[src/rtl/imgproc_frame_ctrl.sv]
// Frame sequencer between the sensor pixel stream and imgproc: raster coordinates,
// start/stop gating, per-frame mode latch, frame/prime flags and a frame counter.
module imgproc_frame_ctrl #(
  parameter int unsigned WIDTH       = 1280,
  parameter int unsigned HEIGHT      = 960,
  parameter int unsigned CW          = 16,
  parameter int unsigned PRIME_LINES = 1
) (
  input  logic          iCLK,
  input  logic          iRST,
  input  logic          iSTART,
  input  logic          iSTOP,
  input  logic [11:0]   iDATA,
  input  logic          iDVAL,
  input  logic          iSW,
  output logic [11:0]   oDATA,
  output logic          oDVAL,
  output logic [CW-1:0] oX_Cont,
  output logic [CW-1:0] oY_Cont,
  output logic          oMODE,
  output logic          oSOF,
  output logic          oEOF,
  output logic          oPRIMED,
  output logic          oBUSY,
  output logic [CW-1:0] oFRAME_CNT
);

  localparam int unsigned DW = 12;
  localparam logic [CW-1:0] X_LAST = CW'(WIDTH - 1);
  localparam logic [CW-1:0] Y_LAST = CW'(HEIGHT - 1);
  localparam logic [CW-1:0] Y_PRIME = CW'(PRIME_LINES);

  typedef enum logic {
    IDLE = 1'b0,
    RUN  = 1'b1
  } state_t;

  state_t        state_q;
  state_t        state_d;
  logic [CW-1:0] x_q;
  logic [CW-1:0] y_q;
  logic          stop_pend_q;

  logic          accept;
  logic          last_col;
  logic          last_row;
  logic          eof_pix;
  logic          sof_pix;
  logic          stop_req;

  // Pixel qualification and next-state decode
  always_comb begin
    state_d  = state_q;
    accept   = (state_q == RUN) && iDVAL;
    last_col = (x_q == X_LAST);
    last_row = (y_q == Y_LAST);
    eof_pix  = last_col && last_row;
    sof_pix  = (x_q == '0) && (y_q == '0);
    stop_req = stop_pend_q || iSTOP;
    case (state_q)
      IDLE: begin
        if (iSTART) state_d = RUN;
      end
      RUN: begin
        if (accept && eof_pix && stop_req) state_d = IDLE;
      end
      default: state_d = IDLE;
    endcase
  end

  always_ff @(posedge iCLK or negedge iRST) begin
    if (!iRST) state_q <= IDLE;
    else       state_q <= state_d;
  end

  // A stop request waits for the EOF pixel; it is dropped once the frame closes
  always_ff @(posedge iCLK or negedge iRST) begin
    if (!iRST) begin
      stop_pend_q <= 1'b0;
    end else if (state_q == RUN) begin
      if (state_d == IDLE)  stop_pend_q <= 1'b0;
      else if (iSTOP)       stop_pend_q <= 1'b1;
    end else begin
      stop_pend_q <= 1'b0;
    end
  end

  // Raster position of the next accepted pixel; blanking freezes it
  always_ff @(posedge iCLK or negedge iRST) begin
    if (!iRST) begin
      x_q <= '0;
      y_q <= '0;
    end else if (accept) begin
      if (last_col) begin
        x_q <= '0;
        y_q <= last_row ? '0 : y_q + CW'(1);
      end else begin
        x_q <= x_q + CW'(1);
      end
    end
  end

  // Per-pixel outputs, one cycle behind acceptance
  always_ff @(posedge iCLK or negedge iRST) begin
    if (!iRST) begin
      oDATA   <= '0;
      oDVAL   <= 1'b0;
      oX_Cont <= '0;
      oY_Cont <= '0;
      oSOF    <= 1'b0;
      oEOF    <= 1'b0;
      oPRIMED <= 1'b0;
    end else if (accept) begin
      oDATA   <= iDATA[DW-1:0];
      oDVAL   <= 1'b1;
      oX_Cont <= x_q;
      oY_Cont <= y_q;
      oSOF    <= sof_pix;
      oEOF    <= eof_pix;
      oPRIMED <= (y_q >= Y_PRIME);
    end else begin
      oDVAL   <= 1'b0;
      oSOF    <= 1'b0;
      oEOF    <= 1'b0;
      oPRIMED <= 1'b0;
    end
  end

  // Frame-level status: mode sampled at SOF, completed-frame count, busy
  always_ff @(posedge iCLK or negedge iRST) begin
    if (!iRST) begin
      oMODE      <= 1'b0;
      oFRAME_CNT <= '0;
      oBUSY      <= 1'b0;
    end else begin
      oBUSY <= (state_d == RUN);
      if (accept && sof_pix) oMODE <= iSW;
      if (accept && eof_pix) oFRAME_CNT <= oFRAME_CNT + CW'(1);
    end
  end

endmodule

[config.mk]
export PLATFORM = asap7
export DESIGN_NAME = imgproc_frame_ctrl
export DESIGN_NICKNAME = d
export VERILOG_FILES = /design/src/rtl/imgproc_frame_ctrl.sv
export SDC_FILE = /design/constraint.sdc
export NUM_CORES = 1
export LEC_CHECK = 0
export ABC_AREA = 1
export BUFFER_PORTS_ARGS = -buffer_cell BUFx3_ASAP7_75t_R
export CAP_MARGIN = 20
export CORE_ASPECT_RATIO = 0.9
export CORE_MARGIN = 1.5
export CORE_UTILIZATION = 45
export CORNER = BC
export DETAILED_ROUTE_END_ITERATION = 12
export PLACE_DENSITY = 0.76
export SKIP_CTS_REPAIR_TIMING = 1
export SLEW_MARGIN = 20
export SYNTH_ARGS = -nofsm -noshare
export SYNTH_HDL_FRONTEND = slang
export SYNTH_SLANG_ARGS = --single-unit
[constraint.sdc]
# times in ps, capacitances in fF
create_clock -name iCLK -period 315 [get_ports iCLK]
set_input_delay 15.75 -clock iCLK [delete_from_list [all_inputs] [get_ports iCLK]]
set_output_delay 15.75 -clock iCLK [all_outputs]
set_load 0.5 [all_outputs]
[asap7_excerpts/config.mk]
# From asap7/config.mk (excerpt)
# The design's config.mk overrides what is set with ?=.
export DONT_USE_CELLS          = *x1p*_ASAP7* *xp*_ASAP7*
export DONT_USE_CELLS          += SDF* ICG*
export PLACE_DENSITY ?= 0.60
export MIN_ROUTING_LAYER       ?= M2
export MIN_CLK_ROUTING_LAYER   ?= M4
export MAX_ROUTING_LAYER       ?= M7
[asap7_excerpts/tech.lef]
# From asap7/lef/asap7_tech_1x_201209.lef (excerpt)
LAYER M1
  TYPE ROUTING ;
  DIRECTION VERTICAL ;
  PITCH 0.036 ;
  WIDTH 0.018 ;
END M1
LAYER M2
  TYPE ROUTING ;
  DIRECTION HORIZONTAL ;
  WIDTH 0.018 ;
  PITCH 0.045 0.036 ;
END M2
LAYER M3
  TYPE ROUTING ;
  DIRECTION VERTICAL ;
  PITCH 0.036 ;
  WIDTH 0.018 ;
END M3
LAYER M4
  TYPE ROUTING ;
  DIRECTION HORIZONTAL ;
  PITCH 0.048 ;
  WIDTH 0.024 ;
END M4
LAYER M5
  TYPE ROUTING ;
  DIRECTION VERTICAL ;
  PITCH 0.048 ;
  WIDTH 0.024 ;
END M5
LAYER M6
  TYPE ROUTING ;
  DIRECTION HORIZONTAL ;
  PITCH 0.064 ;
  WIDTH 0.032 ;
END M6
LAYER M7
  TYPE ROUTING ;
  DIRECTION VERTICAL ;
  PITCH 0.064 ;
  WIDTH 0.032 ;
  TYPE ROUTING ;
  DIRECTION VERTICAL ;
END M7
# From asap7/lef/asap7sc7p5t_28_R_1x_220121a.lef (excerpt)
SITE asap7sc7p5t
  CLASS CORE ;
  SIZE 0.054 BY 0.270 ;
END asap7sc7p5t
[asap7_excerpts/setRC.tcl]
# From asap7/setRC.tcl (excerpt)
# kohm/um and fF/um, for estimates until the routed wires are extracted.
set_layer_rc -layer M2 -resistance 4.62311E-02 -capacitance 1.84542E-01
set_layer_rc -layer M3 -resistance 3.63251E-02 -capacitance 1.53955E-01
set_layer_rc -layer M4 -resistance 2.03083E-02 -capacitance 1.89434E-01
set_layer_rc -layer M5 -resistance 1.93005E-02 -capacitance 1.71593E-01
set_layer_rc -layer M6 -resistance 1.18619E-02 -capacitance 1.76146E-01
set_layer_rc -layer M7 -resistance 1.25311E-02 -capacitance 1.47030E-01
set_wire_rc -signal -resistance 3.23151E-02 -capacitance 1.73323E-01
set_wire_rc -clock -resistance 5.13971E-02 -capacitance 1.44549E-01
[asap7_excerpts/cells.lib]
/* An excerpt, not the whole library; the values are those that the flow read. Cells: for some kinds
   of gate, the type with the most total area after synthesis of run 1. It also covers part of the
   worst setup path after synthesis of run 1. Some of that path's arcs have their delay table, with
   only the index points near the path's slews and loads. Units and nominal conditions, the same in
   each file, are given once. Everything else is left out. */
/* asap7/lib/NLDM/asap7sc7p5t_INVBUF_RVT_FF_nldm_220122.lib.gz */
library (asap7sc7p5t_INVBUF_RVT_FF_nldm_211120) {
  delay_model : table_lookup;
  capacitive_load_unit (1,ff);
  leakage_power_unit : "1pW";
  time_unit : "1ps";
  voltage_unit : "1V";
  nom_temperature : 0;
  nom_voltage : 0.77;
  operating_conditions (PVT_0P77V_0C) {
    process : 1;
    temperature : 0;
    voltage : 0.77;
  }
  lu_table_template (delay_template_7x7_x1) {
    variable_1 : input_net_transition;
    variable_2 : total_output_net_capacitance;
  }
  cell (INVx1_ASAP7_75t_R) {
    area : 0.04374;
    pin (Y) {
      direction : output;
      function : "!A";
      timing () {
        related_pin : "A";
        timing_sense : negative_unate;
        timing_type : combinational;
        cell_rise (delay_template_7x7_x1) {
          index_1 ("5, 10, 20");
          index_2 ("2.88, 5.76");
          values ( \
            "10.9386, 18.4988", \
            "12.5882, 20.1878", \
            "16.0743, 23.6779" \
          );
        }
      }
    }
    pin (A) {
      direction : input;
      capacitance : 0.683716;
    }
  }
}
/* asap7/lib/NLDM/asap7sc7p5t_SIMPLE_RVT_FF_nldm_211120.lib.gz */
library (asap7sc7p5t_SIMPLE_RVT_FF_nldm_250407) {
  lu_table_template (delay_template_7x7) {
    variable_1 : input_net_transition;
    variable_2 : total_output_net_capacitance;
  }
  cell (NAND2x2_ASAP7_75t_R) {
    area : 0.1458;
    pin (Y) {
      direction : output;
      function : "(!A) + (!B)";
      timing () {
        related_pin : "A";
        timing_sense : negative_unate;
        timing_type : combinational;
        cell_rise (delay_template_7x7) {
          index_1 ("20, 40");
          index_2 ("1.44, 2.88, 5.76, 11.52");
          values ( \
            "12.2252, 14.6549, 18.7669, 26.515", \
            "16.3774, 19.5022, 24.8643, 33.517" \
          );
        }
      }
    }
    pin (A) {
      direction : input;
      capacitance : 2.09909;
    }
    pin (B) {
      direction : input;
      capacitance : 2.22176;
    }
  }
  cell (NOR2x1_ASAP7_75t_R) {
    area : 0.08748;
    cell_leakage_power : 45.8729;
    leakage_power () {
      value : 45.8729;
    }
    pin (Y) {
      direction : output;
      function : "(!A * !B)";
      timing () {
        related_pin : "A";
        timing_sense : negative_unate;
        timing_type : combinational;
        cell_fall (delay_template_7x7) {
          index_1 ("20, 40");
          index_2 ("2.88, 5.76, 11.52");
          values ( \
            "16.8839, 23.7075, 37.1277", \
            "21.8466, 29.9675, 43.6113" \
          );
        }
      }
    }
    pin (A) {
      direction : input;
      capacitance : 1.08944;
    }
    pin (B) {
      direction : input;
      capacitance : 1.10419;
    }
  }
  cell (NOR2x2_ASAP7_75t_R) {
    area : 0.1458;
    pin (Y) {
      direction : output;
      function : "(!A * !B)";
      timing () {
        related_pin : "A";
        timing_sense : negative_unate;
        timing_type : combinational;
        cell_fall (delay_template_7x7) {
          index_1 ("20, 40, 80");
          index_2 ("1.44, 2.88, 5.76, 11.52");
          values ( \
            "10.7156, 13.02, 16.8879, 23.7455", \
            "13.7775, 16.8085, 21.8272, 29.9906", \
            "17.9366, 21.8517, 28.4557, 39.1611" \
          );
        }
      }
    }
    pin (A) {
      direction : input;
      capacitance : 2.10831;
    }
    pin (B) {
      direction : input;
      capacitance : 2.22658;
    }
  }
  cell (XOR2x2_ASAP7_75t_R) {
    area : 0.16038;
    cell_leakage_power : 157.72;
    leakage_power () {
      value : 157.72;
    }
    pin (Y) {
      direction : output;
      function : "(A * !B) + (!A * B)";
      timing () {
        related_pin : "A";
        timing_sense : non_unate;
        timing_type : combinational;
        cell_rise (delay_template_7x7) {
          index_1 ("10, 20, 40");
          index_2 ("1.44, 2.88");
          values ( \
            "24.9618, 27.5928", \
            "27.5547, 30.1879", \
            "31.3886, 34.001" \
          );
        }
      }
    }
    pin (A) {
      direction : input;
      capacitance : 0.995826;
    }
    pin (B) {
      direction : input;
      capacitance : 1.08174;
    }
  }
}
/* asap7/lib/NLDM/asap7sc7p5t_SEQ_RVT_FF_nldm_220123.lib */
library (asap7sc7p5t_SEQ_RVT_FF_nldm_220123) {
  lu_table_template (delay_template_7x7) {
    variable_1 : input_net_transition;
    variable_2 : total_output_net_capacitance;
  }
  cell (DFFASRHQNx1_ASAP7_75t_R) {
    area : 0.37908;
    leakage_power () {
      value : 190.671;
    }
    pin (QN) {
      direction : output;
      function : "IQN";
      timing () {
        related_pin : "CLK";
        timing_sense : non_unate;
        timing_type : rising_edge;
        cell_rise (delay_template_7x7) {
          index_1 ("5, 10");
          index_2 ("1.44, 2.88, 5.76");
          values ( \
            "40.4758, 46.3054, 55.9834", \
            "42.001, 47.8334, 57.5094" \
          );
        }
      }
    }
    pin (CLK) {
      direction : input;
      capacitance : 0.503152;
    }
    pin (D) {
      direction : input;
      capacitance : 0.623429;
    }
    pin (RESETN) {
      direction : input;
      capacitance : 0.802909;
    }
    pin (SETN) {
      direction : input;
      capacitance : 1.16446;
    }
    ff (IQN,IQNN) {
      clear : "!SETN";
      clocked_on : "CLK";
      next_state : "!D";
      preset : "!RESETN";
    }
  }
}
# After elaboration in Yosys (flattened, before gate mapping)
# Index checks and enable logic that the tools add are counted.
# op_classes
n_bitwise	1
order_cmp	1
eq_ne	3
n_addsub	3
reduce_logical	10
mux	12
# op_table
cell	count
adder 16 x 1 -> 16 bit, second input constant	3
logical NOT 16 bit	2
2-to-1 mux 16 bit	2
== test 16 x 10 -> 1 bit, second input constant	1
== test 16 x 11 -> 1 bit, second input constant	1
>= comparator 16 x 1 -> 1 bit, second input constant	1
2-to-1 mux 1 bit	9
logical AND 1 bit	6
inequality test 3 bit, second input constant	1
case mux 1 bit (2 select lines)	1
AND reduction 2 bit	1
logical OR 1 bit	1
inverter 1 bit	1
# word_totals
input_bits	18
elab_cells	43
output_inout_bits	66
regBits	99

# Depth between registers and ports, before layout
# Gate-level depths: netlist of run 1.
# depth
ltp_word	8
depth_mapped	10
mapped_depth_nobuf	8

# Worst setup path before layout of run 1
# OpenSTA, ideal clock, no wires.
# synth_timing
path_type	reg2reg
from	register x_q[0]
to	register oFRAME_CNT[0]
path_slack_ps	108.4
t_required_ps	300.3
setup_ps	14.7
period_less_slack_ps	206.6
path_buffers	0
arrival_ps	191.9
path_stages_with_launch	8
path_cell_list	DFFASRHQNx1 > NOR2x1 > NAND2x2 > NOR2x2 > INVx1 > NOR2x2 > NAND2x2 > XOR2x2
# synth_between
elab_chain_len	3
# synth_rtl
element	line	text
start, declared	40	logic [CW-1:0] x_q;
start signal, assigned	98	x_q <= x_q + CW'(1);
== test 16 x 11 -> 1 bit	55	last_col = (x_q == X_LAST);
logical AND 1 bit	57	eof_pix = last_col && last_row;
logical AND 1 bit	138	if (accept && eof_pix) oFRAME_CNT <= oFRAME_CNT + CW'(1);
end signal, assigned	138	
end, declared	25	output logic [CW-1:0] oFRAME_CNT
# Every way passes these cells.
# A chain may end at the register's enable or synchronous reset.

# Use of the excerpt's cells after synthesis of run 1
# synth_cell_usage
cell_type	count	area_um2
DFFASRHQNx1	99	37.529
NOR2x1	63	5.511
XOR2x2	30	4.811
INVx1	104	4.549
NAND2x2	7	1.021
NOR2x2	6	0.875
types not in the excerpt (23)	251	25.355
total	560	79.651

# Cell delays on the worst setup path before layout of run 1
# OpenSTA, ideal clock, no wires.
# synth_launch
path_type	reg2reg
launch_clock_arrival_ps	0.0
# synth_path_arcs
cell_type	pins	edges	in_slew_ps	fanout	load_cap_fF	arc_delay_ps	t_out_ps
DFFASRHQNx1	CLK->QN	rise->rise	0.0	5	4.53	50.3	50.3
NOR2x1	A->Y	rise->fall	36.8	4	3.80	23.6	73.9
NAND2x2	A->Y	fall->rise	28.7	3	4.58	19.5	93.4
NOR2x2	A->Y	rise->fall	23.2	4	3.23	14.1	107.5
INVx1	A->Y	fall->rise	15.8	4	3.89	17.3	124.8
NOR2x2	A->Y	rise->fall	26.1	7	10.26	24.0	148.9
NAND2x2	A->Y	fall->rise	32.7	3	2.65	17.3	166.1
XOR2x2	A->Y	rise->rise	19.0	1	0.62	25.8	191.9
# synth_path_end
arrival_ps	191.9
t_required_ps	300.3
path_slack_ps	108.4

==> flow_summary.ini, run 1 <==
[timing]
slew_headroom_pct = 44.9
setup_tns_ps = 0
timing_hold_violations_final = 14
fin_crit_sh_pct = 81.7
final-max-slew-violation-count = 0
rsz0062_at_grt = no
timing.hold.ws_ps = -5.00
fmax_mhz = 3890
skew_ps = 4.14
worst_pin_slew_ps = 176
setup_viol = 0
timing.final.ws_setup_ps = 57.8
min_period_ps = 257

[die]
rows = 46
top_level_ports = 84
die_y_um = 15.6
core-area_um2 = 174
die_w_um = 17.0
initial_core_util_pct = 45.9
dieArea_um2 = 266

[synthesis]
ys_top_cells_by_area = DFFASRHQNx1, NOR2x1, XOR2x2
synthArstFlopShare_pct = 100
avgSynthCellArea_um2 = 0.142
synth_cells = 560
yosysWarnings = 1
seq_area_frac_synth_pct = 47.1
synth_ff_type = DFFASRHQNx1
ys_seq_elements = 99
yosys.cell_types.count = 29
synth_most_common_cell = INVx1
synth_top_area_cell = DFFASRHQNx1
synthTopCellsByCount = INVx1, DFFASRHQNx1, NOR2x1
synthDominantCellAreaShare_pct = 47.1
netlist_area_um2 = 79.7

[power_and_ir_drop]
powerDensity_nw_per_um2 = 10300
total_power_mw = 1.01
vdd_ir_drop_max_uv = 3690
p_leak_nw = 51.4

[detailed_routing]
wl_m2_um = 604
vias_per_cell = 6.19
wl_m3_um = 729
drtIter0Drc = 78
m4_length_um = 152
wl_per_cell_um = 1.74
detail-route-antenna-nets = 0
first_pass_iters = 4
via_count = 5429
drc_errors = 0
wl_mm = 1.52

[layout]
fill_cells = 886
utilization_pct = 56.5
n_antenna_cell = 0
area_growth_pct = 23.1
drive_gt1_share_pct = 27.1
multiInputGateArea_um2 = 35.6
nets = 798
regArea_um2 = 37.5

[setup_path]
cp_num_buf_inv = 3
critPathMaxStageDelay_ps = 54
startpoint = oBUSY
path_class = reg2reg
required_ps = 359
cp_cell_sequence = INVx2 -> NAND2x2 -> INVx3 -> NAND3x1 -> INVx2 -> NAND2x2 -> OAI21x1
end_kind = flip-flop
r2r_cells = 7
critical_path.slowest_cell = DFFASRHQNx1
cp_top_family = simple AND/OR/NAND/NOR gates
r2r_slack_ps = 58
arrival_ps = 301
cp-start-kind = flip-flop
worstPathMaxFanout = 15
r2r_start = oBUSY
r2r-end = oFRAME_CNT[2]

[global_routing]
grt_pass1_vias = 4930
grt_use_total_pct = 6.91
overflow = 0
grt_max_degree = 76
grt_pass1_wl_mm = 2.42

[clock_network]
clk_path_buf_depth = 2
cts-root-buf = BUFx4
cts.sinks = 99
tritoncts = done
clock_latency_ps = 50
cts_buffers = 9
cts.clk_slew.worst_paths_ps = 23
htreeDepth = 3

[place]
gp_congestion = 0.563
port_buffers = 83
pre_cts_ws_ps = 67.6
dp_hpwl_mm = 1.14

[hold_path]
hold_path_class = in2async

[run_status]
failed_checks = hold timing
outcome = finished, violations left

[job]
maxCapViolCount = 0
[sequential cells by signal (all words and copies together) (netlist names)]
| name | count |
|---|---|
| oBUSY | 1 |
| oDATA | 12 |
| oDVAL | 1 |
| oEOF | 1 |
| oFRAME_CNT | 16 |
| oMODE | 1 |
| oPRIMED | 1 |
| oSOF | 1 |
| oX_Cont | 16 |
| oY_Cont | 16 |
| stop_pend_q | 1 |
| x_q | 16 |
| y_q | 16 |
[stage by stage]
step / std cells / cell area [um^2]
2_1_floorplan: 658 / 83.9
4_1_cts: 832 / 94.8
3_5_place_dp: 816 / 92.7
5_1_grt: 877 / 98.1
6_report: 877 / 98.1
3_3_place_gp: 816 / 92.7
[how the worst max path moves through the flow]
stage | slack (ps) | cells after the start | endpoint
2_1_floorplan | 108 | 7 | oFRAME_CNT[0]
3_3_place_gp | 70 | 8 | oMODE
3_5_place_dp | 68 | 8 | oMODE
4_1_cts | 63 | 8 | oMODE
5_1_grt | 48 | 7 | oFRAME_CNT[8]
6_report | 58 | 7 | oFRAME_CNT[2]
[logic make-up (layout without fill, tap and decap cells)]
logic type,after synthesis,count (layout),share of synthesized area [%]
other,1,99,0.0549
and+or+nand+nor,198,198,25.0
xor gates and xnor gates,34,34,6.86
DFF,99,99,47.1
buffers and inverters,130,257,8.18
AOI/OAI and AO/OA,98,98,12.8
[where the power goes]
group,internal [mW],total [mW],switching [mW]
Clock,0.123,0.292,0.169
Combinational,0.126,0.252,0.127
Sequential,0.418,0.465,0.0467
Total,0.667,1.01,0.342
[area by class of cell]
type                       instances  area share [%]
inverter                         110            5.02
clock inverter                     5           0.699
tie                               99            4.42
clock buffer                      11            1.41
timing repair buffer             131            11.2
sequential                        99            38.3
multi-input combinational        330            36.3
tap                               92            2.74
[routing by layer]
layer / vias to the layer above / share of wire, % / track usage [%]
M5: 0 / 2.3 / 1.85
M3: 299 / 48 / 12.9
M7: - / 0 / 0
M1: 2069 / - / -
M4: 45 / 10 / 2.34
M6: 0 / 0 / 0
M2: 3016 / 40 / 16.9
[cell usage in the layout, fill, tap and decap left out]
cell	Yosys	final
AND4x1	8	8
DFFASRHQNx1	99	99
XNOR2x2	3	3
BUFx2	15	45
NOR2x2	6	6
AO21x1	45	45
AOI211x1	1	1
AND2x2	9	9
XNOR2x1	1	1
BUFx4	0	9
NOR2x1	63	63
TIEHIx1	1	99
BUFx6f	1	3
NAND2x2	7	7
AND3x2	1	1
AND3x1	27	27
OA21x2	1	1
NAND3x1	14	14
INVx1	104	104
CKINVDCx5p33	0	1
AOI22x1	1	1
AOI21x1	11	11
BUFx3	4	83
INVx2	4	4
NAND2x1	46	46
INVx4	0	1
BUFx12	0	2
OR2x2	3	3
XOR2x2	30	30
NOR3x1	8	8
INVx3	2	3
OAI21x1	39	39
INVx5	0	2
OR4x1	6	6
Power figures use the tool's default switching activity.
==> inputs of run 2 (changes only) <==
Clock period 315 ps to 260 ps, I/O delays scaled along.
==> run 2 against run 1 <==
  * The run still ends with hold timing unresolved
  * Worst hold slack improved by 5.0 ps
  * Setup slack got worse by 34 ps
  * Clock power increased by 6.8%
  * Largest power group unchanged
  * Highest routed layer unchanged
  * Routed wire length increased by 1.9%
==> flow_summary.ini, run 2 (same netlist as run 1, synthesis figures left out) <==
[clock_network]
clk_path_buf_depth = 2
cts_buffers = 9
htreeDepth = 3
cts.sinks = 99
cts.clk_slew.worst_paths_ps = 21
clock_latency_ps = 49
tritoncts = done
cts-root-buf = BUFx4

[detailed_routing]
m4_length_um = 134
drc_errors = 0
drtIter0Drc = 94
wl_m2_um = 613
detail-route-antenna-nets = 0
wl_m3_um = 763
via_count = 5491
first_pass_iters = 3
wl_mm = 1.55
vias_per_cell = 6.21
wl_per_cell_um = 1.75

[setup_path]
worstPathMaxFanout = 6
path_class = reg2reg
end_kind = flip-flop
required_ps = 296
cp-start-kind = flip-flop
arrival_ps = 272

[timing]
final-max-slew-violation-count = 0
skew_ps = 3.44
setup_tns_ps = 0
min_period_ps = 237
fin_crit_sh_pct = 91.0
timing_hold_violations_final = 1
slew_headroom_pct = 53.9
rsz0062_at_grt = no
timing.hold.ws_ps = -0.0124
timing.final.ws_setup_ps = 23.3
worst_pin_slew_ps = 148
setup_viol = 0
fmax_mhz = 4220

[global_routing]
overflow = 0
grt_use_total_pct = 6.84
grtUsagem4_pct = 1.77
grt_pass1_wl_mm = 2.41
grtUsagem2_pct = 16.5
grt_max_degree = 67
top_usage_layer = M2
grt_pass1_vias = 4950
m3_usage_pct = 13.3

[die]
die_w_um = 17.0
dieArea_um2 = 266
initial_core_util_pct = 45.9
die_y_um = 15.6
rows = 46
top_level_ports = 84
core-area_um2 = 174

[place]
gp_congestion = 0.532
port_buffers = 83
pre_cts_ws_ps = 38.0
dp_hpwl_mm = 1.11
placedInstanceArea_um2 = 93.1

[run_status]
outcome = finished, violations left
failed_checks = hold timing

[power_and_ir_drop]
powerDensity_nw_per_um2 = 12000
vdd_ir_drop_max_uv = 4540
total_power_mw = 1.18
p_leak_nw = 51.7

[layout]
fill_cells = 863
fin_area_um2 = 98.3
regArea_um2 = 37.5
drive_gt1_share_pct = 27.8
area_growth_pct = 23.5
final_common_cell = INVx1
n_antenna_cell = 0
final_cell_mix = INVx1, DFFASRHQNx1, TIEHIx1
multiInputGateArea_um2 = 35.6
nets = 807

[job]
maxCapViolCount = 0

[hold_path]
hold_path_class = in2async
[run 2: changes by cell type in the layout (fill, tap and decap cells not counted), sizes merged]
cell | before | now
BUF | 142 | 151
INV | 114 | 112
[run 2: final cells by class]
cell class              count  area share [%]
repair buffers            140            11.8
inverters                 110            5.01
well taps                  92            2.73
clock inverters             3           0.489
tie cells                  99            4.40
flip-flops and latches     99            38.2
multi-input cells         330            36.2
clock buffers              11            1.25
[run 2: worst max-delay path, cell delays in order, from the launching register on]
cell and delay [ps]:
DFFASRHQNx1 58, NOR2x1 26, NAND2x2 21, NOR2x1 15, NAND2x2 19, NOR2x1 21, INVx1 22, NOR3x1 13
OAI21x1 10, BUFx2 15
[run 2: power by group]
group	total [mW]	switching [mW]	leakage [nW]	internal, mW
logic	0.306	0.153	39.3	0.154
clock network	0.312	0.189	1.16	0.122
registers	0.563	0.0564	11.3	0.506
total	1.18	0.399	51.7	0.782
[run 2: path summary, 6_finish.rpt]
| check | from | to | slack [ps] | cells after the start |
|---|---|---|---|---|
| max | x_q[0] | oBUSY | 23 | 9 |
| max reg2reg | x_q[0] | oBUSY | 23 | 9 |
| min | iRST | oY_Cont[10] | -0.01 | 3 |
| min in group iCLK | iSTOP | stop_pend_q | 1 | 5 |
| min reg2reg | oX_Cont[1] | oX_Cont[1] | 41 | 1 |
| max in group asynchronous | iRST | oFRAME_CNT[4] | 176 | 4 |
[run 2: metal layers]
metal	share of wire (%)	vias up
M4	8.6	47
M7	0	-
M6	0	0
M3	49	294
M5	2.5	0
M2	40	3064
M1	-	2086
[run 2: stage by stage]
step	utilization [%]	instances
finish	56.6	884
CTS	54.6	836
global placement	53.6	822
detailed placement	53.6	822
floorplan	-	658
global route	56.6	884
